--- config.mk ---
export PLATFORM = asap7
export DESIGN_NAME = mult_div_unit
export DESIGN_NICKNAME = d
export VERILOG_FILES = /design/src/rtl/mult_div_unit_pkg.sv /design/src/rtl/mult_div_unit_step.sv /design/src/rtl/mult_div_unit.sv
export SDC_FILE = /design/constraint.sdc
export NUM_CORES = 1
export LEC_CHECK = 0
export BUFFER_PORTS_ARGS = -buffer_cell BUFx3_ASAP7_75t_R
export CORE_MARGIN = 3
export CORE_UTILIZATION = 60
export CORNER = BC
export DETAILED_ROUTE_END_ITERATION = 12
export PLACE_DENSITY_LB_ADDON = 0.3
export SYNTH_ARGS = -nofsm -noshare
export SYNTH_HDL_FRONTEND = slang
export SYNTH_SLANG_ARGS = --single-unit
--- constraint.sdc ---
# times in ps, capacitances in fF
create_clock -name clk -period 840 [get_ports clk]
set_clock_uncertainty 10 [all_clocks]
set_input_delay 126 -clock clk [delete_from_list [all_inputs] [get_ports clk]]
set_output_delay 126 -clock clk [all_outputs]
set_load 2 [all_outputs]
--- src/rtl/mult_div_unit_pkg.sv ---
// Shared definitions for the iterative multiply/divide unit.
// Covers op encodings, FSM state codes and small op-decode helpers.
package mult_div_unit_pkg;

    localparam int MDU_DEFAULT_WIDTH = 32;

    typedef enum logic [1:0] {
        OP_MULTU = 2'b00,
        OP_MULT  = 2'b01,
        OP_DIVU  = 2'b10,
        OP_DIV   = 2'b11
    } op_e;

    typedef enum logic {
        ST_IDLE = 1'b0,
        ST_CALC = 1'b1
    } state_e;

    function automatic logic is_div_op(input logic [1:0] op);
        return op[1];
    endfunction

    function automatic logic is_signed_op(input logic [1:0] op);
        return op[0];
    endfunction

endpackage

--- src/rtl/mult_div_unit_step.sv ---
// One combinational iteration on {acc, q}.
// Multiply: shift-add, LSB of q selects the add. Divide: restoring trial subtract.
module mdu_step #(
    parameter int W = 32
) (
    input  logic         is_div_i,
    input  logic [W-1:0] acc_i,
    input  logic [W-1:0] q_i,
    input  logic [W-1:0] opnd_i,
    output logic [W-1:0] acc_o,
    output logic [W-1:0] q_o
);

    logic [W:0] sum;
    logic [W:0] rem;
    logic [W:0] trial;

    always_comb begin
        sum   = {1'b0, acc_i} + {1'b0, opnd_i};
        rem   = {acc_i, q_i[W-1]};
        // The running remainder stays below 2*divisor, so bit W of trial is a clean borrow.
        trial = rem - {1'b0, opnd_i};
        acc_o = '0;
        q_o   = '0;
        if (is_div_i) begin
            if (!trial[W]) begin
                acc_o = trial[W-1:0];
                q_o   = {q_i[W-2:0], 1'b1};
            end else begin
                acc_o = rem[W-1:0];
                q_o   = {q_i[W-2:0], 1'b0};
            end
        end else if (q_i[0]) begin
            acc_o = sum[W:1];
            q_o   = {sum[0], q_i[W-1:1]};
        end else begin
            acc_o = {1'b0, acc_i[W-1:1]};
            q_o   = {acc_i[0], q_i[W-1:1]};
        end
    end

endmodule

--- src/rtl/mult_div_unit.sv ---
// Iterative MULT/MULTU/DIV/DIVU unit owning the HI/LO registers.
// One iteration per cycle on unsigned magnitudes; signs are applied on the final edge.
module mult_div_unit
    import mult_div_unit_pkg::*;
#(
    parameter int DATA_WIDTH = MDU_DEFAULT_WIDTH
) (
    input  logic                  clk,
    input  logic                  rst_n,
    input  logic                  start,
    input  logic [1:0]            op,
    input  logic [DATA_WIDTH-1:0] Src1,
    input  logic [DATA_WIDTH-1:0] Src2,
    input  logic                  wr_hi,
    input  logic                  wr_lo,
    output logic                  busy,
    output logic                  done,
    output logic                  div_by_zero,
    output logic [DATA_WIDTH-1:0] HI,
    output logic [DATA_WIDTH-1:0] LO
);

    localparam int W     = DATA_WIDTH;
    localparam int CNT_W = $clog2(DATA_WIDTH + 1);

    state_e         state_q, state_d;
    logic [CNT_W-1:0] cnt_q;
    logic [W-1:0]   acc_q, q_q, opnd_q, hi_q, lo_q;
    logic           is_div_q, neg_lo_q, neg_hi_q;
    logic           done_q, dbz_q, dbz_pend_q;

    logic           accept, dbz_start, last, s1, s2;
    logic [W-1:0]   mag1, mag2, acc_nx, q_nx, hi_res, lo_res;
    logic [2*W-1:0] prod_s;

    assign accept    = (state_q == ST_IDLE) && start;
    assign dbz_start = accept && is_div_op(op) && (Src2 == '0);
    assign last      = (cnt_q == CNT_W'(W));
    assign s1        = is_signed_op(op) & Src1[W-1];
    assign s2        = is_signed_op(op) & Src2[W-1];
    assign mag1      = s1 ? -Src1 : Src1;
    assign mag2      = s2 ? -Src2 : Src2;

    mdu_step #(.W(W)) u_step (
        .is_div_i (is_div_q),
        .acc_i    (acc_q),
        .q_i      (q_q),
        .opnd_i   (opnd_q),
        .acc_o    (acc_nx),
        .q_o      (q_nx)
    );

    always_comb begin
        prod_s = neg_lo_q ? -{acc_q, q_q} : {acc_q, q_q};
        if (is_div_q) begin
            lo_res = neg_lo_q ? -q_q : q_q;
            hi_res = neg_hi_q ? -acc_q : acc_q;
        end else begin
            lo_res = prod_s[W-1:0];
            hi_res = prod_s[2*W-1:W];
        end
    end

    always_ff @(posedge clk or negedge rst_n) begin
        if (!rst_n) state_q <= ST_IDLE;
        else        state_q <= state_d;
    end

    always_comb begin
        state_d = state_q;
        case (state_q)
            ST_IDLE: if (accept && !dbz_start) state_d = ST_CALC;
            ST_CALC: if (last)                 state_d = ST_IDLE;
            default:                           state_d = ST_IDLE;
        endcase
    end

    always_comb begin
        busy = (state_q == ST_CALC);
    end

    always_ff @(posedge clk or negedge rst_n) begin
        if (!rst_n) begin
            cnt_q      <= '0;
            acc_q      <= '0;
            q_q        <= '0;
            opnd_q     <= '0;
            hi_q       <= '0;
            lo_q       <= '0;
            is_div_q   <= 1'b0;
            neg_lo_q   <= 1'b0;
            neg_hi_q   <= 1'b0;
            done_q     <= 1'b0;
            dbz_q      <= 1'b0;
            dbz_pend_q <= 1'b0;
        end else begin
            // Divide-by-zero skips iteration but still reports done one edge after accept.
            done_q     <= (state_q == ST_CALC && last) || dbz_pend_q;
            dbz_pend_q <= dbz_start;
            if (accept) begin
                dbz_q    <= dbz_start;
                cnt_q    <= '0;
                is_div_q <= is_div_op(op);
                neg_lo_q <= s1 ^ s2;
                neg_hi_q <= s1;
                acc_q    <= '0;
                q_q      <= is_div_op(op) ? mag1 : mag2;
                opnd_q   <= is_div_op(op) ? mag2 : mag1;
            end else if (state_q == ST_IDLE) begin
                if (wr_hi) hi_q <= Src1;
                if (wr_lo) lo_q <= Src1;
            end else if (!last) begin
                acc_q <= acc_nx;
                q_q   <= q_nx;
                cnt_q <= cnt_q + CNT_W'(1);
            end else begin
                hi_q <= hi_res;
                lo_q <= lo_res;
            end
        end
    end

    assign done        = done_q;
    assign div_by_zero = dbz_q;
    assign HI          = hi_q;
    assign LO          = lo_q;

endmodule

==> flow_metrics.py, run 1 <==
metrics = {
    "clocking": {
        "cts_setup_buffers": 0,
        "max-clock-path-buffers": 2,
        "clkSinkCount": 173,
        "cts_tree": "built",
        "cts_htree_levels": 4,
        "cts_buffers": 17,
        "cts.clk_slew.worst_paths_ps": 15,
        "post_cts_resize_count": 0,
        "clock_latency_ps": 64,
        "cts_hold_buf": 0,
        "root_buffer": "BUFx8",
    },
    "sta": {
        "worst_pin_slew_ps": 292,
        "fin_setup_tns_ps": 0,
        "finalCriticalPeriod_ps": 430,
        "hold_viol_final": 0,
        "setup_viol": 0,
        "period_share_pct": 51.1,
        "maxSlewViolCount": 0,
        "whs_ps": 23.8,
        "rsz0062_at_grt": "no",
        "max_slew_margin_pct": 8.87,
        "setup_slack_ps": 410,
        "fmax_mhz": 2330,
    },
    "grt": {
        "grt_pass1_vias": 19087,
        "track_usage_pct": 12.2,
        "grt_max_degree": 96,
        "grt_pass1_wl_mm": 11.4,
        "grt-ovfl-total": 0,
    },
    "drt": {
        "wl_per_cell_um": 3.15,
        "drtPass1Iterations": 5,
        "wl_mm": 7.88,
        "vias": 22618,
        "drtIter0Drc": 607,
        "ant_nets": 0,
        "avgViaCountPerCell": 9.03,
        "drc": 0,
    },
    "synthesis": {
        "ys.flop_type": "DFFASRHQNx1",
        "synth_area_leaders": "DFFASRHQNx1, XNOR2x2, AND2x2",
        "ys_seq_area_share_pct": 24.0,
        "synthesis.instances": 2165,
        "post-synth-top-area-fraction_pct": 24.0,
        "synth_top_cells_by_count": "XNOR2x2, AND2x2, AO21x1, DFFASRHQNx1, BUFx2",
        "synthDistinctLibCells": 42,
        "postSynthRegisterBits": 173,
        "ys_async_sr_fraction_pct": 100,
        "yosys.area.top_type": "DFFASRHQNx1",
        "syn_area_per_cell_sq_um": 0.126,
        "yosysWarningCount": 1,
        "yosysMostFrequentCell": "XNOR2x2",
        "synth_area_sq_um": 273,
    },
    "power": {
        "pwr-share-comb_pct": 72.2,
        "total_power_mw": 4.68,
        "p_leak_nw": 186,
        "p_per_area_nw_per_um2": 15900,
        "p_int_mw": 2.69,
        "power.sequential.fraction_pct": 20.0,
        "p_switching_mw": 1.99,
        "swShare_pct": 42.5,
        "ir_worst_vdd_mv": 4.80,
        "p_clk_share_pct": 7.8,
    },
    "final_layout": {
        "nFillCells": 2313,
        "nets": 2408,
        "regArea_sq_um": 65.6,
        "area_delta_synth_final_pct": 7.63,
        "drive_above_1_share_pct": 43.4,
        "final_area_sq_um": 294,
        "antennaDiodeCount": 0,
        "multi_input_area_sq_um": 188,
    },
    "placement": {
        "gp_congestion": 0.630,
        "place_area_sq_um": 286,
        "numPortBuffers": 137,
        "dp_hpwl_mm": 6.01,
        "pre_cts_ws_ps": 374,
    },
    "job": {
        "maxCapViolations": 0,
    },
    "floorplanning": {
        "start_util_pct": 61.0,
        "core_sq_um": 448,
        "fp.dieH_um": 27.3,
        "rows": 78,
        "die_w_um": 27.3,
        "ios": 138,
        "dieArea_sq_um": 748,
    },
    "worst_setup_path": {
        "endpoint_kind": "flip-flop",
        "path_cells": "INVx1 > AO22x1 > AO221x1 > OA211x2 > AO32x1 > AO211x2 > XNOR2x2 > OA211x2 > OR3x1 > AO32x1",
        "rrSetupSlack_ps": 410,
        "critPathTopFamily": "compound AO/OA/AOI/OAI gates",
        "critPathKind": "flip-flop to flip-flop",
        "cp_max_fo": 33,
        "slowest_stage": "DFFASRHQNx1",
        "crit_path_max_incr_delay_ps": 80,
        "critPathRequiredTime_ps": 886,
        "start_kind": "flip-flop",
        "cp.buffers_inverters": 1,
        "cp_data_arrival_time_ps": 476,
    },
    "min_path": {
        "hold_path.class": "flip-flop to flip-flop",
    },
    "outcome": {
        "status": "complete, no violations",
    },
}
## power groups by stage
| stage | registers [mW] | logic (mW) | clock network (mW) |
|---|---|---|---|
| after floorplan | 0.692 | 3.17 | 0 |
| after global placement | 0.931 | 3.30 | 0 |
| after detailed placement | 0.936 | 3.33 | 0 |
| after CTS | 0.930 | 3.34 | 0.365 |
| after global routing | 0.949 | 3.47 | 0.376 |
| final | 0.937 | 3.38 | 0.365 |
## sequential cells by signal, summed over array words and instances, names as in the netlist, 6 cells and up
| name | count |
|---|---|
| HI | 32 |
| LO | 32 |
| acc_q | 32 |
| opnd_q | 32 |
| q_q | 32 |
| cnt_q | 6 |
## kinds of logic after synthesis
kind of cell	share of synthesized area [%]
AO/OA/AOI/OAI	29.4
XOR/XNOR	16.4
adder cells (fa/ha/maj)	1.78
buffers and inverters	7.18
flip-flops	24.0
other	0.0160
AND/OR/NAND/NOR	21.2
## layer usage
metal	vias up	track usage, %	wire length, um
M7	-	0	0
M6	0	0	8
M5	9	2.93	254
M4	226	5.04	1400
M3	2248	24.2	3790
M2	12347	27.0	2420
M1	7788	-	-
## worst paths after layout
check	start	to	cells past startpoint
setup / recovery	acc_q[24]	acc_q[3]	10
hold / removal	dbz_pend_q	done	1
setup reg to reg	acc_q[24]	acc_q[3]	10
hold reg to reg	dbz_pend_q	done	1
max in group asynchronous	rst_n	HI[24]	2
min in group asynchronous	rst_n	q_q[10]	1
## cell usage in the layout, fill, tap and decap left out, types with 6 or more instances in the layout
master	instances
OR4x1	14
INVx4	6
AO21x1	186
BUFx3	146
AND5x1	19
INVx1	166
DFFASRHQNx1	173
NOR2x1	34
AND2x2	198
AND4x1	52
TIEHIx1	173
OR3x1	56
AO22x1	21
OA22x2	16
AOI211x1	9
AOI22x1	13
XNOR2x2	220
AOI21x1	91
AO222x2	14
AO221x1	40
XOR2x2	59
OA211x2	98
OA21x2	119
AND3x1	62
OA222x2	10
AO32x1	22
BUFx16f	17
MAJx2	34
NAND2x1	126
OR5x1	9
OAI21x1	44
OR2x2	62
## cell type report
| cell class | instances | share of cell area, % |
|---|---|---|
| tie cells | 173 | 2.57 |
| well taps | 156 | 1.55 |
| clock inverters | 11 | 0.669 |
| flip-flops and latches | 173 | 22.3 |
| clock buffers | 21 | 2.03 |
| inverters | 166 | 2.47 |
| repair buffers | 148 | 4.50 |
| multi-input cells | 1656 | 63.9 |
## per-stage QoR
stage | cells | utilization [%]
after floorplan | 2337 | -
after global placement | 2471 | 63.8
after detailed placement | 2471 | 63.8
after CTS | 2503 | 65.6
after global routing | 2504 | 65.7
final | 2504 | 65.7
Note: power is estimated with default switching activity, not from simulation.
==> run 2: changes to the inputs <==
Settings changed: CORE_UTILIZATION 60 to 56.
Clock period 840 ps to 360 ps, I/O delays scaled along.
==> flow_metrics.py, run 2 (synthesized netlist as in run 1, its figures left out) <==
metrics = {
    "floorplanning": {
        "rows": 80,
        "core_sq_um": 476,
        "die_w_um": 28.1,
        "dieArea_sq_um": 789,
        "start_util_pct": 57.5,
        "fp.dieH_um": 28.1,
        "ios": 138,
    },
    "sta": {
        "maxSlewViolCount": 0,
        "max_slew_margin_pct": 39.5,
        "rsz0062_at_grt": "yes",
        "period_share_pct": 99.4,
        "fmax_mhz": 2790,
        "hold_viol_final": 0,
        "finalCriticalPeriod_ps": 358,
        "setup_viol": 0,
        "worst_pin_slew_ps": 194,
    },
    "final_layout": {
        "mostFrequentLayoutCell": "BUFx3",
        "fin_util_pct": 65.0,
        "fin_cells": 2670,
        "nFillCells": 2463,
        "nets": 2571,
        "area_delta_synth_final_pct": 13.1,
        "final_area_sq_um": 309,
        "layout_common_cells": "BUFx3, XNOR2x2, AND2x2",
        "drive_above_1_share_pct": 47.1,
        "antennaDiodeCount": 0,
    },
    "clocking": {
        "max-clock-path-buffers": 2,
        "clock_latency_ps": 66,
        "cts_buffers": 17,
        "clkSinkCount": 173,
        "root_buffer": "BUFx8",
        "cts.clk_slew.worst_paths_ps": 12,
        "cts_htree_levels": 4,
        "cts_tree": "built",
    },
    "drt": {
        "wl_mm": 8.11,
        "wl_per_cell_um": 3.04,
        "avgViaCountPerCell": 8.74,
        "drtIter0Drc": 686,
        "wl_m3_mm": 3.82,
        "wl_m4_mm": 1.44,
        "ant_nets": 0,
        "vias": 23327,
        "drc": 0,
        "drtPass1Iterations": 4,
        "m2_length_mm": 2.53,
    },
    "job": {
        "maxCapViolations": 0,
    },
    "worst_setup_path": {
        "endpoint_kind": "flip-flop",
        "critPathKind": "flip-flop to flip-flop",
        "crit_path_max_incr_delay_ps": 51,
        "slowest_stage": "DFFASRHQNx1",
        "cp_max_fo": 11,
        "critPathRequiredTime_ps": 397,
        "path_cells": "BUFx3 > FAx1 > MAJx2 > OA211x2 > OA211x2 > OA31x2 > AO211x2 > XNOR2x2 > BUFx6f > AND5x1 > OR5x1 > OA21x2",
        "critPathTopFamily": "compound AO/OA/AOI/OAI gates",
        "rrSetupSlack_ps": 2,
        "start_kind": "flip-flop",
        "cp.buffers_inverters": 2,
        "crit_top_cell": "OA211x2",
        "cp_data_arrival_time_ps": 395,
    },
    "power": {
        "total_power_mw": 11.4,
        "ir_worst_vdd_mv": 13.7,
        "p_per_area_nw_per_um2": 36700,
        "p_leak_nw": 199,
    },
    "placement": {
        "numPortBuffers": 137,
        "place_area_sq_um": 300,
        "gp_congestion": 0.640,
        "dp.cells": 2629,
        "dp_hpwl_mm": 6.46,
    },
    "grt": {
        "grt_pass1_vias": 19809,
        "grt_pass1_wl_mm": 11.7,
        "grt-ovfl-total": 0,
        "grt_max_degree": 75,
        "track_usage_pct": 11.7,
    },
    "outcome": {
        "status": "complete, no violations",
    },
    "min_path": {
        "hold_path.class": "input pin to async pin",
    },
}
run 2: path summary, 6_finish.rpt:
| kind | end | cells past startpoint | startpoint |
|---|---|---|---|
| setup / recovery | acc_q[30] | 12 | acc_q[0] |
| hold / removal | q_q[6] | 3 | rst_n |
| setup reg to reg | acc_q[30] | 12 | acc_q[0] |
| hold reg to reg | done | 1 | dbz_pend_q |
| max in group asynchronous | LO[29] | 4 | rst_n |
| min in group clk | dbz_pend_q | 3 | Src2[31] |
run 2: repair_timing:
item | CTS | global route
setup endpoints to repair | 1 | 8
cloned | 0 | 1
endpoints found under the hold margin | 3 | 1
setup buffers | 1 | 5
pin swaps | 1 | 7
gates resized for setup | 0 | 1
hold buffers | 2 | 1
run 2: tightest hold or removal path: stages:
cell   delay [ps]
BUFx2          10
BUFx2          11
BUFx4          36
run 2: routing by layer:
layer	share of wire [%]	vias to the layer above	track usage, %
M4	18	228	5.22
M1	-	8110	-
M5	3.9	11	3.15
M7	0	-	0
M2	31	12687	25.9
M6	0.025	2	0
M3	47	2289	23.0
run 2: through the flow:
step	setup WS (ps)	TNS, ps	hold WS [ps]
2_1_floorplan	1.43	0	22.9
3_3_place_gp	-4.83	-5.80	24.0
3_5_place_dp	-6.03	-9.86	23.4
4_1_cts	1.78	0	7.18
5_1_grt	-1.23	-2.30	10.4
6_report	2.15	0	8.37
run 2: area by class of cell:
cell class | count | area [sq um] | area share [%]
Clock inverter | 13 | 2.49 | 0.806
Tap cell | 160 | 4.67 | 1.51
Multi-Input combinational cell | 1657 | 188 | 60.9
Sequential cell | 173 | 65.6 | 21.2
Clock buffer | 18 | 5.48 | 1.77
Tie cell | 173 | 7.57 | 2.45
Inverter | 166 | 7.28 | 2.35
Timing Repair Buffer | 310 | 27.9 | 9.02
run 2: report_power, final:
| group | internal [mW] | switching [mW] | leakage (nW) |
|---|---|---|---|
| Sequential | 1.31 | 0.405 | 20.6 |
| Combinational | 4.79 | 4.01 | 172 |
| Clock | 0.471 | 0.368 | 6.73 |
==> run 3: changes to the inputs <==
==> constraint.sdc (replaced) <==
# times in ps, capacitances in fF
create_clock -name clk -period 360 [get_ports clk]
set_clock_uncertainty 10 [all_clocks]
set_input_delay 18 -clock clk [delete_from_list [all_inputs] [get_ports clk]]
set_output_delay 18 -clock clk [all_outputs]
set_load 2 [all_outputs]
==> flow_metrics.py, run 3 (synthesized netlist as in run 1, its figures left out) <==
metrics = {
    "final_layout": {
        "multi_input_area_sq_um": 188,
        "area_delta_synth_final_pct": 16.4,
        "layout_common_cells": "BUFx3, XNOR2x2, AND2x2",
        "regArea_sq_um": 65.6,
        "antennaDiodeCount": 0,
        "fin_cells": 2805,
        "nFillCells": 2371,
        "nets": 2706,
        "drive_above_1_share_pct": 49.8,
        "mostFrequentLayoutCell": "BUFx3",
        "fin_util_pct": 66.9,
    },
    "job": {
        "maxCapViolations": 0,
    },
    "clocking": {
        "clkSinkCount": 173,
        "root_buffer": "BUFx8",
        "clock_latency_ps": 64,
        "cts_htree_levels": 4,
        "cts.clk_slew.worst_paths_ps": 11,
        "max-clock-path-buffers": 2,
        "cts_buffers": 17,
        "cts_tree": "built",
    },
    "placement": {
        "dp.cells": 2603,
        "gp_congestion": 0.642,
        "numPortBuffers": 137,
        "dp_hpwl_mm": 6.47,
    },
    "sta": {
        "worst_pin_slew_ps": 213,
        "period_share_pct": 98.8,
        "finalCriticalPeriod_ps": 356,
        "setup_viol": 0,
        "maxSlewViolCount": 0,
        "fmax_mhz": 2810,
        "hold_viol_final": 0,
        "max_slew_margin_pct": 33.5,
    },
    "min_path": {
        "whs_path_depth": 4,
        "hold_start": "Src2[10]",
        "hold_path.class": "input pin to flip-flop",
        "whs_endpoint": "opnd_q[10]",
    },
    "worst_setup_path": {
        "reg2reg_from": "opnd_q[0]",
        "path_cells": "INVx1 > AND2x2 > FAx1 > MAJx2 > OA211x2 > OA211x2 > OA31x2 > AO211x2 > XNOR2x2 > BUFx3 > AND5x1 > OR5x1 > OA21x2",
        "crit_top_cell": "OA211x2",
        "endpoint_kind": "flip-flop",
        "r2r-end": "acc_q[30]",
        "cp_max_fo": 7,
        "start_kind": "flip-flop",
        "cp.depth": 13,
        "cp_data_arrival_time_ps": 392,
        "critPathKind": "flip-flop to flip-flop",
        "critPathRequiredTime_ps": 396,
        "critPathTopFamily": "compound AO/OA/AOI/OAI gates",
        "r2r_cells": 13,
        "rrSetupSlack_ps": 4,
        "cp.buffers_inverters": 2,
        "slowest_stage": "DFFASRHQNx1",
        "crit_path_max_incr_delay_ps": 42,
    },
    "grt": {
        "track_usage_pct": 12.3,
        "grt_pass1_wl_mm": 12.3,
        "m4_usage_pct": 5.58,
        "m3_usage_pct": 24.4,
        "grt.busiest_layer": "M2",
        "grt_max_degree": 56,
        "use_m2_pct": 27.0,
        "grt-ovfl-total": 0,
        "grt_pass1_vias": 20726,
    },
    "floorplanning": {
        "dieArea_sq_um": 789,
        "die_w_um": 28.1,
        "ios": 138,
        "start_util_pct": 57.5,
        "rows": 80,
        "core_sq_um": 476,
        "fp.dieH_um": 28.1,
    },
    "drt": {
        "wl_m3_mm": 4.04,
        "wl_mm": 8.48,
        "drtPass1Iterations": 4,
        "wl_m4_mm": 1.55,
        "avgViaCountPerCell": 8.62,
        "wl_per_cell_um": 3.02,
        "drc": 0,
        "vias": 24178,
        "drtIter0Drc": 731,
        "m2_length_mm": 2.59,
        "ant_nets": 0,
    },
    "outcome": {
        "status": "complete, no violations",
    },
    "power": {
        "ir_worst_vdd_mv": 15.4,
        "p_leak_nw": 203,
        "pwr-share-comb_pct": 77.5,
        "p_switching_mw": 4.81,
        "swShare_pct": 42.1,
        "p_per_area_nw_per_um2": 35900,
        "p_clk_share_pct": 7.4,
        "p_int_mw": 6.62,
        "power.sequential.fraction_pct": 15.1,
    },
}
-- run 3: changes by cell type in the layout (fill, tap and decap cells not counted), moves of 2 or more --
cell,delta
CKINVDCx6p67,-2
BUFx3,-20
CKINVDCx5p33,+3
INVx4,-2
INVx3,+2
INVx5,-2
BUFx2,+164
BUFx6f,-9
-- run 3: layer usage --
layer,up-vias,part of all wire [%]
M3,2506,48
M6,2,0.083
M7,-,0.071
M2,13018,30
M4,263,18
M1,8381,-
M5,8,3.5
-- run 3: cell type report --
class	instances	area share (%)
sequential	173	20.6
clock inverter	11	0.692
tap	160	1.47
inverter	166	2.29
multi-input combinational	1657	59.2
clock buffer	20	1.85
tie	173	2.38
timing repair buffer	445	11.6
-- run 3: worst max path at each step --
| stage | slack [ps] | from | end |
|---|---|---|---|
| global placement | 3 | opnd_q[1] | acc_q[30] |
| detailed placement | -0.3 | opnd_q[1] | acc_q[30] |
| floorplan | 10 | opnd_q[0] | acc_q[20] |
| CTS | 3 | opnd_q[0] | acc_q[30] |
| global route | -2 | opnd_q[0] | acc_q[30] |
| finish | 4 | opnd_q[0] | acc_q[30] |
-- run 3: what timing repair did --
| action | in CTS | in global routing |
|---|---|---|
| gates cloned | 0 | 1 |
| pin swaps | 0 | 1 |
| setup buffers | 0 | 3 |
| endpoints found under the hold margin | 175 | 0 |
| endpoints found under the setup margin | 6 | 10 |
| resized for setup | 1 | 0 |
| hold buffers | 167 | 0 |
-- run 3: worst min-delay path, delay by kind of cell --
family,cells,cell delay (ps)
xor gates and xnor gates,1,20
buffers and inverters,1,10
AOI/OAI and AO/OA,2,40
-- run 3: power groups by stage --
stage               Sequential (mW)  Combinational (mW)  Clock [mW]
floorplan                      1.61                7.40           0
global placement               1.72                8.50           0
detailed placement             1.73                8.58           0
CTS                            1.72                8.72       0.846
global route                   1.74                9.09       0.873
finish                         1.72                8.86       0.848
-- run 3: per-stage QoR --
step                setup WS (ps)  hold slack, ps  area (sq um)  total power, mW  setup TNS (ps)
floorplan                    10.0           -8.90           281             9.01               0
global placement             3.16            23.0           298             10.2               0
detailed placement         -0.260            23.0           298             10.3          -0.260
CTS                          2.87          0.0861           318             11.3               0
global route                -1.54            1.23           318             11.7           -1.58
finish                       4.20            2.81           318             11.4               0
